==> config.mk <==
export PLATFORM = asap7
export DESIGN_NAME = switch_debounce
export DESIGN_NICKNAME = d
export VERILOG_FILES = /design/src/rtl/switch_debounce_pkg.sv /design/src/rtl/debounce_channel.sv /design/src/rtl/switch_debounce.sv
export SDC_FILE = /design/constraint.sdc
export NUM_CORES = 1
export LEC_CHECK = 0
export ABC_AREA = 1
export BUFFER_PORTS_ARGS = -buffer_cell BUFx4_ASAP7_75t_R
export CAP_MARGIN = 20
export CORE_ASPECT_RATIO = 1.1
export CORE_MARGIN = 1
export CORE_UTILIZATION = 38
export CORNER = TC
export CTS_BUF_LIST = BUFx4_ASAP7_75t_R BUFx8_ASAP7_75t_R
export CTS_CLUSTER_SIZE = 12
export DETAILED_ROUTE_END_ITERATION = 16
export GPL_TIMING_DRIVEN = 0
export PLACE_DENSITY = 0.54
export SLEW_MARGIN = 15
export SYNTH_ARGS = -nofsm -noshare
export SYNTH_HDL_FRONTEND = slang
export SYNTH_HIERARCHICAL = 1
export SYNTH_MINIMUM_KEEP_SIZE = 0
export SYNTH_SLANG_ARGS = --single-unit
==> constraint.sdc <==
# times in ps, capacitances in fF
create_clock -name clk -period 510 [get_ports clk]
set_clock_uncertainty 15 [all_clocks]
set_input_delay 51 -clock clk [delete_from_list [all_inputs] [get_ports clk]]
set_output_delay 51 -clock clk [all_outputs]
set_load 1 [all_outputs]
==> src/rtl/switch_debounce_pkg.sv <==
// Shared types and constants for the switch/key debouncer.
package switch_debounce_pkg;

    // Per-channel FSM state: STABLE waits for a difference, CANDIDATE times it.
    typedef enum logic {
        ST_STABLE    = 1'b0,
        ST_CANDIDATE = 1'b1
    } dbc_state_e;

    // DE10-Nano board clock.
    localparam int unsigned CLK_HZ = 50_000_000;

    // 20 ms worth of board clock cycles, the default settle window.
    localparam int unsigned DEBOUNCE_20MS = CLK_HZ / 50;

endpackage : switch_debounce_pkg

==> src/rtl/debounce_channel.sv <==
// Single-bit synchronizer plus debounce FSM with registered rise/fall pulses.
module debounce_channel
    import switch_debounce_pkg::*;
#(
    parameter int unsigned DEBOUNCE_CYCLES = DEBOUNCE_20MS,
    parameter int unsigned SYNC_STAGES     = 2,
    parameter logic        RESET_LEVEL     = 1'b0
) (
    input  logic clk,
    input  logic rst_n,
    input  logic sw_raw_i,
    output logic sw_db_o,
    output logic rise_o,
    output logic fall_o
);

    localparam int unsigned CW = $clog2(DEBOUNCE_CYCLES + 1);
    // Count value on the edge that completes a full stable run.
    localparam logic [CW-1:0] CntLast = CW'(DEBOUNCE_CYCLES - 1);

    logic [SYNC_STAGES-1:0] sync_q;
    logic                   sync_s;

    dbc_state_e    state_q, state_d;
    logic [CW-1:0] cnt_q, cnt_d;
    logic          db_q, db_d;
    logic          rise_q, rise_d;
    logic          fall_q, fall_d;

    // Metastability chain; only the last stage feeds the FSM.
    always_ff @(posedge clk or negedge rst_n) begin
        if (!rst_n) begin
            sync_q <= {SYNC_STAGES{RESET_LEVEL}};
        end else begin
            sync_q <= {sync_q[SYNC_STAGES-2:0], sw_raw_i};
        end
    end

    assign sync_s = sync_q[SYNC_STAGES-1];

    // Next-state: time how long the synchronized level differs from the accepted one.
    always_comb begin
        state_d = state_q;
        cnt_d   = cnt_q;
        db_d    = db_q;
        rise_d  = 1'b0;
        fall_d  = 1'b0;
        case (state_q)
            ST_STABLE: begin
                if (sync_s != db_q) begin
                    state_d = ST_CANDIDATE;
                    cnt_d   = CW'(1);
                end else begin
                    cnt_d = '0;
                end
            end
            ST_CANDIDATE: begin
                if (sync_s == db_q) begin
                    // Bounce: throw away the partial run.
                    state_d = ST_STABLE;
                    cnt_d   = '0;
                end else if (cnt_q == CntLast) begin
                    state_d = ST_STABLE;
                    cnt_d   = '0;
                    db_d    = sync_s;
                    rise_d  = sync_s;
                    fall_d  = ~sync_s;
                end else begin
                    cnt_d = cnt_q + CW'(1);
                end
            end
        endcase
    end

    // FSM, counter, accepted level and edge pulses.
    always_ff @(posedge clk or negedge rst_n) begin
        if (!rst_n) begin
            state_q <= ST_STABLE;
            cnt_q   <= '0;
            db_q    <= RESET_LEVEL;
            rise_q  <= 1'b0;
            fall_q  <= 1'b0;
        end else begin
            state_q <= state_d;
            cnt_q   <= cnt_d;
            db_q    <= db_d;
            rise_q  <= rise_d;
            fall_q  <= fall_d;
        end
    end

    assign sw_db_o = db_q;
    assign rise_o  = rise_q;
    assign fall_o  = fall_q;

endmodule : debounce_channel

==> src/rtl/switch_debounce.sv <==
// Multi-channel switch/key synchronizer and debouncer; channels are independent.
module switch_debounce
    import switch_debounce_pkg::*;
#(
    parameter int unsigned N_CH            = 4,
    parameter int unsigned DEBOUNCE_CYCLES = DEBOUNCE_20MS,
    parameter int unsigned SYNC_STAGES     = 2,
    parameter logic        RESET_LEVEL     = 1'b0
) (
    input  logic            clk,
    input  logic            rst_n,
    input  logic [N_CH-1:0] sw_raw_i,
    output logic [N_CH-1:0] sw_db_o,
    output logic [N_CH-1:0] rise_o,
    output logic [N_CH-1:0] fall_o
);

    for (genvar i = 0; i < N_CH; i++) begin : g_ch
        debounce_channel #(
            .DEBOUNCE_CYCLES (DEBOUNCE_CYCLES),
            .SYNC_STAGES     (SYNC_STAGES),
            .RESET_LEVEL     (RESET_LEVEL)
        ) u_ch (
            .clk      (clk),
            .rst_n    (rst_n),
            .sw_raw_i (sw_raw_i[i]),
            .sw_db_o  (sw_db_o[i]),
            .rise_o   (rise_o[i]),
            .fall_o   (fall_o[i])
        );
    end

endmodule : switch_debounce

==> summary.txt, run 1 <==
Yosys
  – Complex-gate fraction of the synthesized area: under 10%
  – Synth Instances: 656
  – Yosys warning count: 36
  – Netlist Area Pre-Place: 93.5 µm²
  – Top area cells in the synthesized netlist: DFFASRHQNx1, NAND2x1, NOR2x1
  – Async set-reset flop share out of synthesis: 100%
  – Yosys top cell area share: a little over two fifths
  – Adder-Cell Fraction of Synth Area: 0%
  – Synth Register Bits: ~100
  – Synth Flop Type: DFFASRHQNx1
  – Post-Syn Area per Cell: 0.143 µm²
  – Most numerous cell in the Yosys netlist: NAND2x1
  – Seq/Total Area, Yosys: between 40% and 50%
  – Largest family of logic cells by synthesized area: simple AND/OR/NAND/NOR gates
  – Simple-gate portion of the synthesized area: around 42%
  – Synth area leader: DFFASRHQNx1
  – Post-synth top cells: NAND2x1, DFFASRHQNx1, NOR2x1
  – Synth cell types: 28
  – XOR/XNOR Fraction of Synth Area: 3.43%

Clocking
  – CTS Buf Count: 9
  – Worst-skew pair later-pin latency: slightly below 70 ps
  – H-tree levels: 3
  – Clock Sinks: approximately 100
  – TritonCTS clock tree: built
  – Clock tree buffer depth: 2
  – Clock slew at reported path FFs: 32 ps
  – Root Buffer: BUFx4

Route
  – Drt via density: approximately 5.8
  – DRC: 0
  – Number of nets still failing antenna checks after routing: 0
  – Wire length on M4: approximately 41 µm
  – M3 routed WL: 723 µm
  – Initial detailed-routing violation count: a little under 50
  – Total wire length: 1.39 mm
  – Via count: about 5300
  – Drt pass-1 iters: 4
  – Routed length on M2: between 600 and 700 µm
  – Routed len/inst: between 1.5 and 2 µm

Floorplan
  – Initial Utilization: around two fifths
  – Core area: roughly 240 µm²
  – Die height: between 15 and 20 µm
  – Std cell rows: 60
  – Die area: between 300 and 400 µm²
  – Die W: 17.0 µm
  – I/O Pins: 18

Worst hold path
  – Worst Min Path Start: sw_raw_i[1]
  – HP Class: primary input to flip-flop
  – Worst Hold End: g_ch[1].u_ch/sync_q[0]
  – Hold Crit Depth: 3

Setup path
  – Worst Setup End Kind: flip-flop
  – CP Data Arrival Time: 322 ps
  – Crit path launch type: flip-flop
  – Crit-path slowest cell: DFFASRHQNx1
  – Slowest cell delay on critical path: 77 ps
  – Crit path top cell by count: NOR2x1
  – Crit-path cells: INVx1 -> NOR2x1 -> NAND3x1 -> NOR2x1 -> AOI21x1 -> BUFx6f -> AND3x2
  – Setup CP Type: flip-flop to flip-flop
  – Reg2reg start: g_ch[0].u_ch/cnt_q[12]
  – Worst reg2reg path endpoint: g_ch[0].u_ch/cnt_q[9]
  – WP data required: 546 ps
  – Flop-to-flop setup slack: between 200 and 250 ps
  – Cell class contributing the biggest share of worst-path delay: simple AND/OR/NAND/NOR gates
  – Worst path buffer plus inverter count: 2
  – Critical path peak fanout: 10
  – Reg2reg path depth: 7

Layout
  – Share of layout cells above drive strength 1: between 20% and 30%
  – Fill cell count: ~1300
  – Area growth, synth to finish: 13.8%
  – Fin util: about 44%
  – NumNets Final: roughly 810
  – Ant. Diodes: 0

STA
  – Fin. max-slew vios: 0
  – RSZ-0062 raised after global routing: no
  – Worst-margin pin slew: approximately 100 ps
  – TNS Setup: 0 ps
  – Achievable frequency: approximately 3.5 GHz
  – Slew HR: between 60 and 70%
  – Worst setup margin: about 220 ps
  – Final worst-path cycle share: a little under three fifths
  – Final setup fails: 0
  – Final hold vios: 0
  – Crit path time final: 286 ps

Power
  – Post-layout power: ~0.31 mW
  – PwrDens: 2960 mW/mm²
  – Peak supply drop: ~1000 µV
  – Pleak: around 75 nW

Placement
  – Placement Setup Slack: approximately 230 ps
  – DPL Wire Length: slightly above 1 mm
  – RePlAce Congestion: roughly 0.55
  – Port Buffers: 17

GRT
  – Grt total ovfl: 0
  – Vias in the first global route: around 5300
  – Total GRT Usage: around 5.7%
  – First-pass GRT wire length: 2.39 mm
  – Pin count of the biggest net entering global routing: around 110

Status
  – Outcome: finished, final reports clean

Run
  – Max-cap check violation count: 0
[layout make-up]
type / instances / area [µm²] / area share [%]
sequential: 104 / 39.4 / 37.1
timing repair buffer: 32 / 3.56 / 3.34
inverter: 96 / 4.26 / 4.00
clock buffer: 9 / 0.919 / 0.863
clock inverter: 7 / 0.569 / 0.534
buffer: 16 / 2.10 / 1.97
tap: 120 / 3.50 / 3.29
tie: 104 / 4.55 / 4.28
multi-input combinational: 436 / 47.5 / 44.7
[stage by stage]
step | hold slack (ps) | cell area [µm²] | cells
6_report | 6.69 | 106 | 924
5_1_grt | 0.153 | 106 | 924
4_1_cts | 1.84 | 105 | 917
3_5_place_dp | 31.9 | 103 | 893
3_3_place_gp | 33.1 | 103 | 893
2_1_floorplan | 14.8 | 97.9 | 756
[cell usage in the layout, fill, tap and decap left out, types with 12 or more instances in the layout]
master	n
AND2x2	28
AND3x1	24
AND3x4	20
AOI21x1	12
BUFx2	13
BUFx4	26
BUFx6f	12
DFFASRHQNx1	104
INVx1	92
NAND2x1	112
NAND3x1	20
NOR2x1	104
NOR3x1	12
OAI21x1	24
TIEHIx1	104
XNOR2x2	12
[worst register-to-register path, delay by kind of cell, from the launching register on]
family          cells  stage delay, ps
compound gates      1              32
buf+inv             2              62
flops               1              77
simple gates        4              82
[state kept, by name, summed over array words and instances, names as in the netlist]
name / flops
g_ch.u_ch/cnt_q: 80
g_ch.u_ch/fall_o: 4
g_ch.u_ch/rise_o: 4
g_ch.u_ch/state_q: 4
g_ch.u_ch/sw_db_o: 4
g_ch.u_ch/sync_q: 8
[what timing repair did]
action | 4_1_cts | 5_1_grt
setup buffers | 0 | 0
resized for setup | 0 | 0
hold buffers | 8 | 5
hold endpoints to repair | 4 | 23
[report_power, final]
group | internal, mW | total (mW) | switching [mW]
clock | 0.0384 | 0.125 | 0.0862
combinational | 0.0123 | 0.0401 | 0.0277
sequential | 0.145 | 0.150 | 0.00534
[layer usage]
layer	share of wire, %	GRT usage [%]	vias to the layer above
M7	0	0	-
M6	0	0	0
M5	1.8	1.67	0
M4	2.9	1.06	17
M3	52	11.8	92
M2	43	13.3	3012
M1	-	-	2197
[cells by family after synthesis]
| family | after synthesis |
|---|---|
| and+or+nand+nor | 372 |
| buffers and inverters | 112 |
| DFF | 104 |
| AOI/OAI and AO/OA | 44 |
| xor gates and xnor gates | 20 |
| other | 4 |
[how the worst max path moves through the flow]
stage | start | to | slack, ps | cells past startpoint
after global placement | g_ch[1].u_ch/cnt_q[7] | g_ch[1].u_ch/cnt_q[16] | 224 | 7
after detailed placement | g_ch[0].u_ch/cnt_q[7] | g_ch[0].u_ch/cnt_q[16] | 225 | 7
after floorplan | g_ch[0].u_ch/cnt_q[0] | g_ch[0].u_ch/cnt_q[14] | 247 | 6
after global routing | g_ch[0].u_ch/cnt_q[12] | g_ch[0].u_ch/cnt_q[9] | 212 | 7
after CTS | g_ch[0].u_ch/cnt_q[7] | g_ch[0].u_ch/cnt_q[9] | 223 | 7
final | g_ch[0].u_ch/cnt_q[12] | g_ch[0].u_ch/cnt_q[9] | 224 | 7
(Power assumes the default switching activity.)
==> inputs of run 2 (changes only) <==
==> constraint.sdc (replaced) <==
# times in ps, capacitances in fF
create_clock -name clk -period 290 [get_ports clk]
set_clock_uncertainty 15 [all_clocks]
set_input_delay 29 -clock clk [delete_from_list [all_inputs] [get_ports clk]]
set_output_delay 29 -clock clk [all_outputs]
set_load 1 [all_outputs]
==> summary.txt, run 2 (synthesized netlist as in run 1, its figures left out) <==
Layout
  – Area growth, synth to finish: 16.5% (was 13.8%)
  – Max reg flops: 80 (unchanged)
  – NumNets Final: 832 (was 805)
  – Ant. Diodes: 0 (unchanged)
  – Fin cells: 951 (was 924)
  – Reg with most FFs: g_ch.u_ch/cnt_q (unchanged)
  – Commonest cells after routing, fill and taps aside: NAND2x1, NOR2x1, DFFASRHQNx1, TIEHIx1, INVx1 (unchanged)
  – Share of layout cells above drive strength 1: 25.3% (was 22.4%)
  – Top flop regs: g_ch.u_ch/cnt_q x80, g_ch.u_ch/sync_q x8 (unchanged)
  – Most common cell after layout, fill and taps aside: NAND2x1 (unchanged)
  – Finished Cell Area: 109 µm² (was 106 µm²)

Placement
  – Placed cell areas: 103 µm² (unchanged)
  – DPL Wire Length: 1.03 mm (unchanged)
  – Placed cells: 893 (unchanged)
  – RePlAce Congestion: 0.546 (unchanged)
  – Port Buffers: 17 (unchanged)

Route
  – Drt via density: 5.75 (was 5.76)
  – Routed len/inst: 1.51 µm (about the same)
  – Drt pass-1 iters: 4 (unchanged)
  – Number of nets still failing antenna checks after routing: 0 (unchanged)
  – Via count: 5465 (was 5318)
  – Initial detailed-routing violation count: 40 (was 49)
  – Total wire length: 1.43 mm (was 1.39 mm)
  – DRC: 0 (unchanged)

Floorplan
  – Die height: 18.5 µm (unchanged)
  – Core area: 241 µm² (unchanged)
  – Die area: 313 µm² (unchanged)
  – Die W: 17.0 µm (unchanged)
  – Initial Utilization: 38.7% (unchanged)
  – Std cell rows: 60 (unchanged)
  – I/O Pins: 18 (unchanged)

GRT
  – Top Usage Layer GRT: M2 (unchanged)
  – GR Layer Usage M4: 1.06% (unchanged)
  – First-pass GRT wire length: 2.41 mm (was 2.39 mm)
  – M3 Use GR: 12.0% (was 11.8%)
  – M2 usage: 13.3% (about the same)
  – Total GRT Usage: 5.76% (was 5.71%)
  – Grt total ovfl: 0 (unchanged)
  – Pin count of the biggest net entering global routing: 105 (unchanged)
  – Vias in the first global route: 5350 (was 5287)

Clocking
  – Clock slew at reported path FFs: 32 ps (about the same)
  – Clock Sinks: 104 (unchanged)
  – Root Buffer: BUFx4 (unchanged)
  – TritonCTS clock tree: built (unchanged)
  – Clock tree buffer depth: 2 (unchanged)
  – Worst-skew pair later-pin latency: 68 ps (about the same)
  – H-tree levels: 3 (unchanged)
  – CTS Buf Count: 9 (unchanged)

STA
  – Hold_ws: 4.89 ps (was 6.69 ps)
  – Final hold vios: 0 (unchanged)
  – TNS Setup: 0 ps (unchanged)
  – Slew HR: 71.5% (was 68.3%)
  – RSZ-0062 raised after global routing: yes (was no)
  – Worst-margin pin slew: 91.1 ps (was 101 ps)
  – Achievable frequency: 3.55 GHz (was 3.50 GHz)
  – Fin. max-slew vios: 0 (unchanged)
  – Final worst-path cycle share: 97.1% (was 56.0%)
  – Crit path time final: 282 ps (was 286 ps)
  – Final setup fails: 0 (unchanged)

Setup path
  – CP Data Arrival Time: 318 ps (was 322 ps)
  – Slowest cell delay on critical path: 72 ps (was 77 ps)
  – Crit path top cell by count: NOR2x1 (unchanged)
  – Crit path launch type: flip-flop (unchanged)
  – Reg2reg path depth: 7 (unchanged)
  – Worst Setup End Kind: flip-flop (unchanged)
  – Crit-path cells: INVx1 -> NOR2x1 -> NAND3x1 -> NOR2x1 -> AOI21x1 -> BUFx6f -> AND3x2 (unchanged)
  – Crit-path slowest cell: DFFASRHQNx1 (unchanged)
  – Critical path peak fanout: 10 (unchanged)
  – Setup CP Type: flip-flop to flip-flop (unchanged)
  – WP data required: 326 ps (was 546 ps)

Power
  – Sw power: 0.212 mW (was 0.119 mW)
  – Post-layout power: 0.560 mW (was 0.315 mW)
  – PwrDens: 5140 mW/mm² (was 2960 mW/mm²)
  – Sequential Power Share: 47.0% (was 47.7%)
  – Internal Power: 0.348 mW (was 0.195 mW)
  – Clock share of power: 39.2% (was 39.6%)
  – Sw frac: 37.8% (was 37.9%)
  – Peak supply drop: 1770 µV (was 1010 µV)
  – Combinational share of power: 13.8% (was 12.7%)
  – Pleak: 79.2 nW (was 74.7 nW)

Run
  – Max-cap check violation count: 0 (unchanged)

Status
  – Outcome: finished, final reports clean (unchanged)

Worst hold path
  – HP Class: primary input to asynchronous set/reset pin (was primary input to flip-flop)
==> run 2: changes by cell type in the layout (fill, tap and decap cells not counted) <==
cell | previous run | this run
BUFx6f | 12 | 13
NAND2x1 | 112 | 109
BUFx2 | 13 | 21
NAND2x2 | 4 | 7
BUFx3 | 4 | 22
==> run 2: worst max-delay path, delay by kind of cell, from the launching register on <==
kind	cells	cell delay, ps
AND/OR/NAND/NOR	4	84
flip-flops	1	72
buffers and inverters	2	59
AO/OA/AOI/OAI	1	32
==> run 2: worst paths after layout <==
path,from,end,slack (ps)
setup / recovery,g_ch[0].u_ch/cnt_q[10],g_ch[0].u_ch/cnt_q[9],8
hold / removal,rst_n,g_ch[3].u_ch/cnt_q[16],5
setup reg to reg,g_ch[0].u_ch/cnt_q[10],g_ch[0].u_ch/cnt_q[9],8
hold reg to reg,g_ch[1].u_ch/sync_q[0],g_ch[1].u_ch/sync_q[1],27
max in group asynchronous,rst_n,g_ch[3].u_ch/cnt_q[11],178
min in group clk,sw_raw_i[3],g_ch[3].u_ch/sync_q[0],17
==> run 2: area by class of cell <==
type	instances	area [µm²]
Tap cell	120	3.50
Inverter	96	4.26
Clock buffer	9	0.919
Clock inverter	7	0.569
Buffer	16	2.10
Sequential cell	104	39.4
Timing Repair Buffer	59	5.86
Fill cell	1262	133
Multi-Input combinational cell	436	47.7
Tie cell	104	4.55
==> run 2: metrics by stage <==
step | utilization, % | worst slack, ps
CTS | 43.8 | 2.92
finish | 45.1 | 8.33
detailed placement | 42.7 | 5.19
global placement | 42.7 | 4.26
floorplan | - | 27.5
global route | 45.1 | -2.59
==> run 2: power groups by stage <==
stage          Sequential (mW)  Clock (mW)  Combinational (mW)
5_1_grt                  0.264       0.240              0.0830
3_5_place_dp             0.273           0              0.0640
4_1_cts                  0.264       0.228              0.0681
2_1_floorplan            0.272           0              0.0490
3_3_place_gp             0.273           0              0.0640
6_report                 0.263       0.219              0.0773
==> run 2: timing repair <==
item,in CTS,in global routing
endpoints found under the hold margin,12,21
gates resized for setup,0,3
setup buffers,0,19
setup endpoints to repair,0,54
hold buffers,17,4
==> run 2: per-layer routing <==
layer,up-vias,wire (µm),share of wire [%]
M7,-,0,0
M5,0,25,1.7
M1,2251,-,-
M3,101,753,53
M6,0,0,0
M4,17,44,3.1
M2,3096,611,43
==> inputs of run 3 (changes only) <==
--- a/config.mk
+++ b/config.mk
@@ -5,7 +5,6 @@
 export SDC_FILE = /design/constraint.sdc
 export NUM_CORES = 1
 export LEC_CHECK = 0
-export ABC_AREA = 1
 export BUFFER_PORTS_ARGS = -buffer_cell BUFx4_ASAP7_75t_R
 export CAP_MARGIN = 20
 export CORE_ASPECT_RATIO = 1.1
==> summary.txt, run 3 <==
Status
  – Outcome: finished, final reports clean (unchanged)

Power
  – Clock share of power: 41.3% (was 39.2%)
  – Sequential Power Share: 44.6% (was 47.0%)
  – Sw frac: 33.8% (was 37.8%)
  – Internal Power: 0.386 mW (was 0.348 mW)
  – Pleak: 71.7 nW (was 79.2 nW)
  – Peak supply drop: 2220 µV (was 1770 µV)
  – Sw power: 0.197 mW (was 0.212 mW)
  – PwrDens: 5910 mW/mm² (was 5140 mW/mm²)
  – Combinational share of power: 14.1% (was 13.8%)

Clocking
  – Clock Sinks: 104 (unchanged)
  – Clock tree buffer depth: 2 (unchanged)
  – Clock slew at reported path FFs: 29 ps (was 32 ps)
  – Root Buffer: BUFx4 (unchanged)
  – CTS Buf Count: 9 (unchanged)
  – H-tree levels: 3 (unchanged)
  – Worst-skew pair later-pin latency: 67 ps (was 68 ps)
  – TritonCTS clock tree: built (unchanged)

Yosys
  – Seq/Total Area, Yosys: 48.6% (was 42.2%)
  – Synth Register Bits: 104 (unchanged)
  – Netlist Area Pre-Place: 81.2 µm² (was 93.5 µm²)
  – Synth cell types: 22 (was 28)
  – Async set-reset flop share out of synthesis: 100% (unchanged)
  – Synth area leader: DFFASRHQNx1 (unchanged)
  – Post-synth top cells: DFFASRHQNx1, INVx1, OR3x1 (was NAND2x1, DFFASRHQNx1, NOR2x1)
  – Yosys top cell area share: 48.6% (was 42.2%)
  – Yosys warning count: 36 (unchanged)
  – Synth Flop Type: DFFASRHQNx1 (unchanged)
  – Most numerous cell in the Yosys netlist: DFFASRHQNx1 (was NAND2x1)
  – Post-Syn Area per Cell: 0.155 µm² (was 0.143 µm²)
  – Synth Instances: 524 (was 656)
  – Top area cells in the synthesized netlist: DFFASRHQNx1, XNOR2x2, OR3x1 (was DFFASRHQNx1, NAND2x1, NOR2x1)

STA
  – RSZ-0062 raised after global routing: yes (unchanged)
  – Fin. max-slew vios: 0 (unchanged)
  – Crit path time final: 287 ps (was 282 ps)
  – Slew HR: 81.6% (was 71.5%)
  – Final setup fails: 0 (unchanged)
  – Achievable frequency: 3.49 GHz (was 3.55 GHz)
  – Final worst-path cycle share: 98.9% (was 97.1%)
  – Worst setup margin: 3.25 ps (was 8.33 ps)
  – Worst-margin pin slew: 58.9 ps (was 91.1 ps)
  – Final hold vios: 0 (unchanged)
  – Hold_ws: 17.0 ps (was 4.89 ps)

Layout
  – Max reg flops: 80 (unchanged)
  – Share of layout cells above drive strength 1: 26.0% (was 25.3%)
  – Finished Cell Area: 98.5 µm² (was 109 µm²)
  – Top flop regs: g_ch.u_ch/cnt_q x80, g_ch.u_ch/sync_q x8 (unchanged)
  – Ant. Diodes: 0 (unchanged)
  – Area growth, synth to finish: 21.4% (was 16.5%)
  – Fin util: 47.0% (was 45.1%)
  – Commonest cells after routing, fill and taps aside: DFFASRHQNx1, TIEHIx1, INVx1 (was NAND2x1, NOR2x1, DFFASRHQNx1, TIEHIx1, INVx1)
  – Fill cell count: 1093 (was 1262)
  – NumNets Final: 725 (was 832)
  – Reg with most FFs: g_ch.u_ch/cnt_q (unchanged)

GRT
  – Pin count of the biggest net entering global routing: 105 (unchanged)
  – Vias in the first global route: 5002 (was 5350)
  – Total GRT Usage: 6.26% (was 5.76%)
  – First-pass GRT wire length: 2.30 mm (was 2.41 mm)
  – Grt total ovfl: 0 (unchanged)

Setup path
  – CP Data Arrival Time: 321 ps (was 318 ps)
  – Worst Setup End Kind: flip-flop (unchanged)
  – WP data required: 324 ps (was 326 ps)
  – Setup CP Type: flip-flop to flip-flop (unchanged)
  – Critical path peak fanout: 5 (was 10)
  – Crit path launch type: flip-flop (unchanged)

Route
  – Initial detailed-routing violation count: 95 (was 40)
  – Drt pass-1 iters: 4 (unchanged)
  – Via count: 5418 (was 5465)
  – DRC: 0 (unchanged)
  – Drt via density: 6.48 (was 5.75)
  – Number of nets still failing antenna checks after routing: 0 (unchanged)
  – Total wire length: 1.41 mm (was 1.43 mm)
  – Routed len/inst: 1.68 µm (was 1.51 µm)

Floorplan
  – I/O Pins: 18 (unchanged)
  – Die W: 15.9 µm (was 17.0 µm)
  – Core area: 210 µm² (was 241 µm²)
  – Die height: 17.3 µm (was 18.5 µm)
  – Die area: 276 µm² (was 313 µm²)
  – Std cell rows: 56 (was 60)
  – Initial Utilization: 38.7% (about the same)

Placement
  – DPL Wire Length: 920 µm (was 1.03 mm)
  – Placement Setup Slack: -14.6 ps (was 5.19 ps)
  – RePlAce Congestion: 0.535 (was 0.546)
  – Placed cell areas: 90.6 µm² (was 103 µm²)
  – Port Buffers: 17 (unchanged)

Worst hold path
  – HP Class: primary input to asynchronous set/reset pin (unchanged)

Run
  – Max-cap check violation count: 0 (unchanged)
## run 3: cell types whose count changed after synthesis, moves of 16 or more
cell / delta
XNOR2x2: +24
AND2x2: -28
AND3x4: -20
NAND2x1: -96
INVx1: -20
AND5x1: +20
NAND3x1: -20
AND3x1: -16
NOR2x1: -52
OR4x1: +20
OR3x1: +48
## run 3: final timing paths
check | startpoint | to | cells after the start | slack [ps]
worst max-delay path | g_ch[2].u_ch/cnt_q[3] | g_ch[2].u_ch/cnt_q[19] | 5 | 3
worst min-delay path | rst_n | g_ch[3].u_ch/sw_db_o | 5 | 17
worst max register to register | g_ch[2].u_ch/cnt_q[3] | g_ch[2].u_ch/cnt_q[19] | 5 | 3
worst min register to register | g_ch[3].u_ch/sync_q[0] | g_ch[3].u_ch/sync_q[1] | 1 | 29
max in group asynchronous | rst_n | g_ch[0].u_ch/cnt_q[19] | 5 | 209
min in group clk | sw_raw_i[1] | g_ch[1].u_ch/sync_q[0] | 5 | 18
## run 3: through the flow
stage | std cells | setup TNS [ps] | power [mW]
3_3_place_gp | 753 | -137 | 0.335
3_5_place_dp | 753 | -169 | 0.335
6_report | 836 | 0 | 0.583
4_1_cts | 806 | -0.496 | 0.581
2_1_floorplan | 624 | 0 | 0.319
5_1_grt | 836 | -12.9 | 0.606
## run 3: layer usage
| layer | global-route usage [%] | up-vias | wire, µm |
|---|---|---|---|
| M2 | 14.7 | 3135 | 585 |
| M3 | 12.9 | 163 | 734 |
| M1 | - | 2097 | - |
| M6 | 0 | 0 | 0 |
| M4 | 1.23 | 23 | 64 |
| M5 | 1.76 | 0 | 22 |
| M7 | 0 | - | 0 |
## run 3: area by class of cell
| type | count | area (µm²) | area share (%) |
|---|---|---|---|
| Tap cell | 112 | 3.27 | 3.31 |
| Tie cell | 104 | 4.55 | 4.62 |
| Clock inverter | 2 | 0.160 | 0.163 |
| Buffer | 8 | 1.63 | 1.66 |
| Sequential cell | 104 | 39.4 | 40.0 |
| Inverter | 72 | 3.15 | 3.20 |
| Clock buffer | 14 | 1.57 | 1.60 |
| Timing Repair Buffer | 84 | 7.99 | 8.11 |
| Multi-Input combinational cell | 336 | 36.8 | 37.3 |
## run 3: timing repair
action	4_1_cts	5_1_grt
gates cloned	0	2
setup buffers	20	23
endpoints found under the hold margin	21	12
endpoints found under the setup margin	29	32
resized for setup	0	1
hold buffers	17	3
pin swaps	8	11
## run 3: power by group through the flow
| stage | registers (mW) | clock network, mW | logic (mW) |
|---|---|---|---|
| 5_1_grt | 0.260 | 0.259 | 0.0872 |
| 4_1_cts | 0.260 | 0.246 | 0.0747 |
| 6_report | 0.260 | 0.241 | 0.0821 |
| 3_5_place_dp | 0.271 | 0 | 0.0644 |
| 3_3_place_gp | 0.271 | 0 | 0.0643 |
| 2_1_floorplan | 0.269 | 0 | 0.0502 |
## run 3: cell families (layout without fill, tap and decap cells)
kind of cell,after synthesis,count (layout),share of synthesized area (%)
buffers and inverters,80,180,5.89
xor gates and xnor gates,36,36,7.11
DFF,104,104,48.6
and+or+nand+nor,228,228,27.6
other,4,104,0.216
AOI/OAI and AO/OA,72,72,10.6
## run 3: worst max-delay path, cell delays in order, from the launching register on
cell         delay, ps
DFFASRHQNx1         72
OR5x1               66
OR3x2               49
BUFx6f              23
OR3x1               30
AOI21x1             12
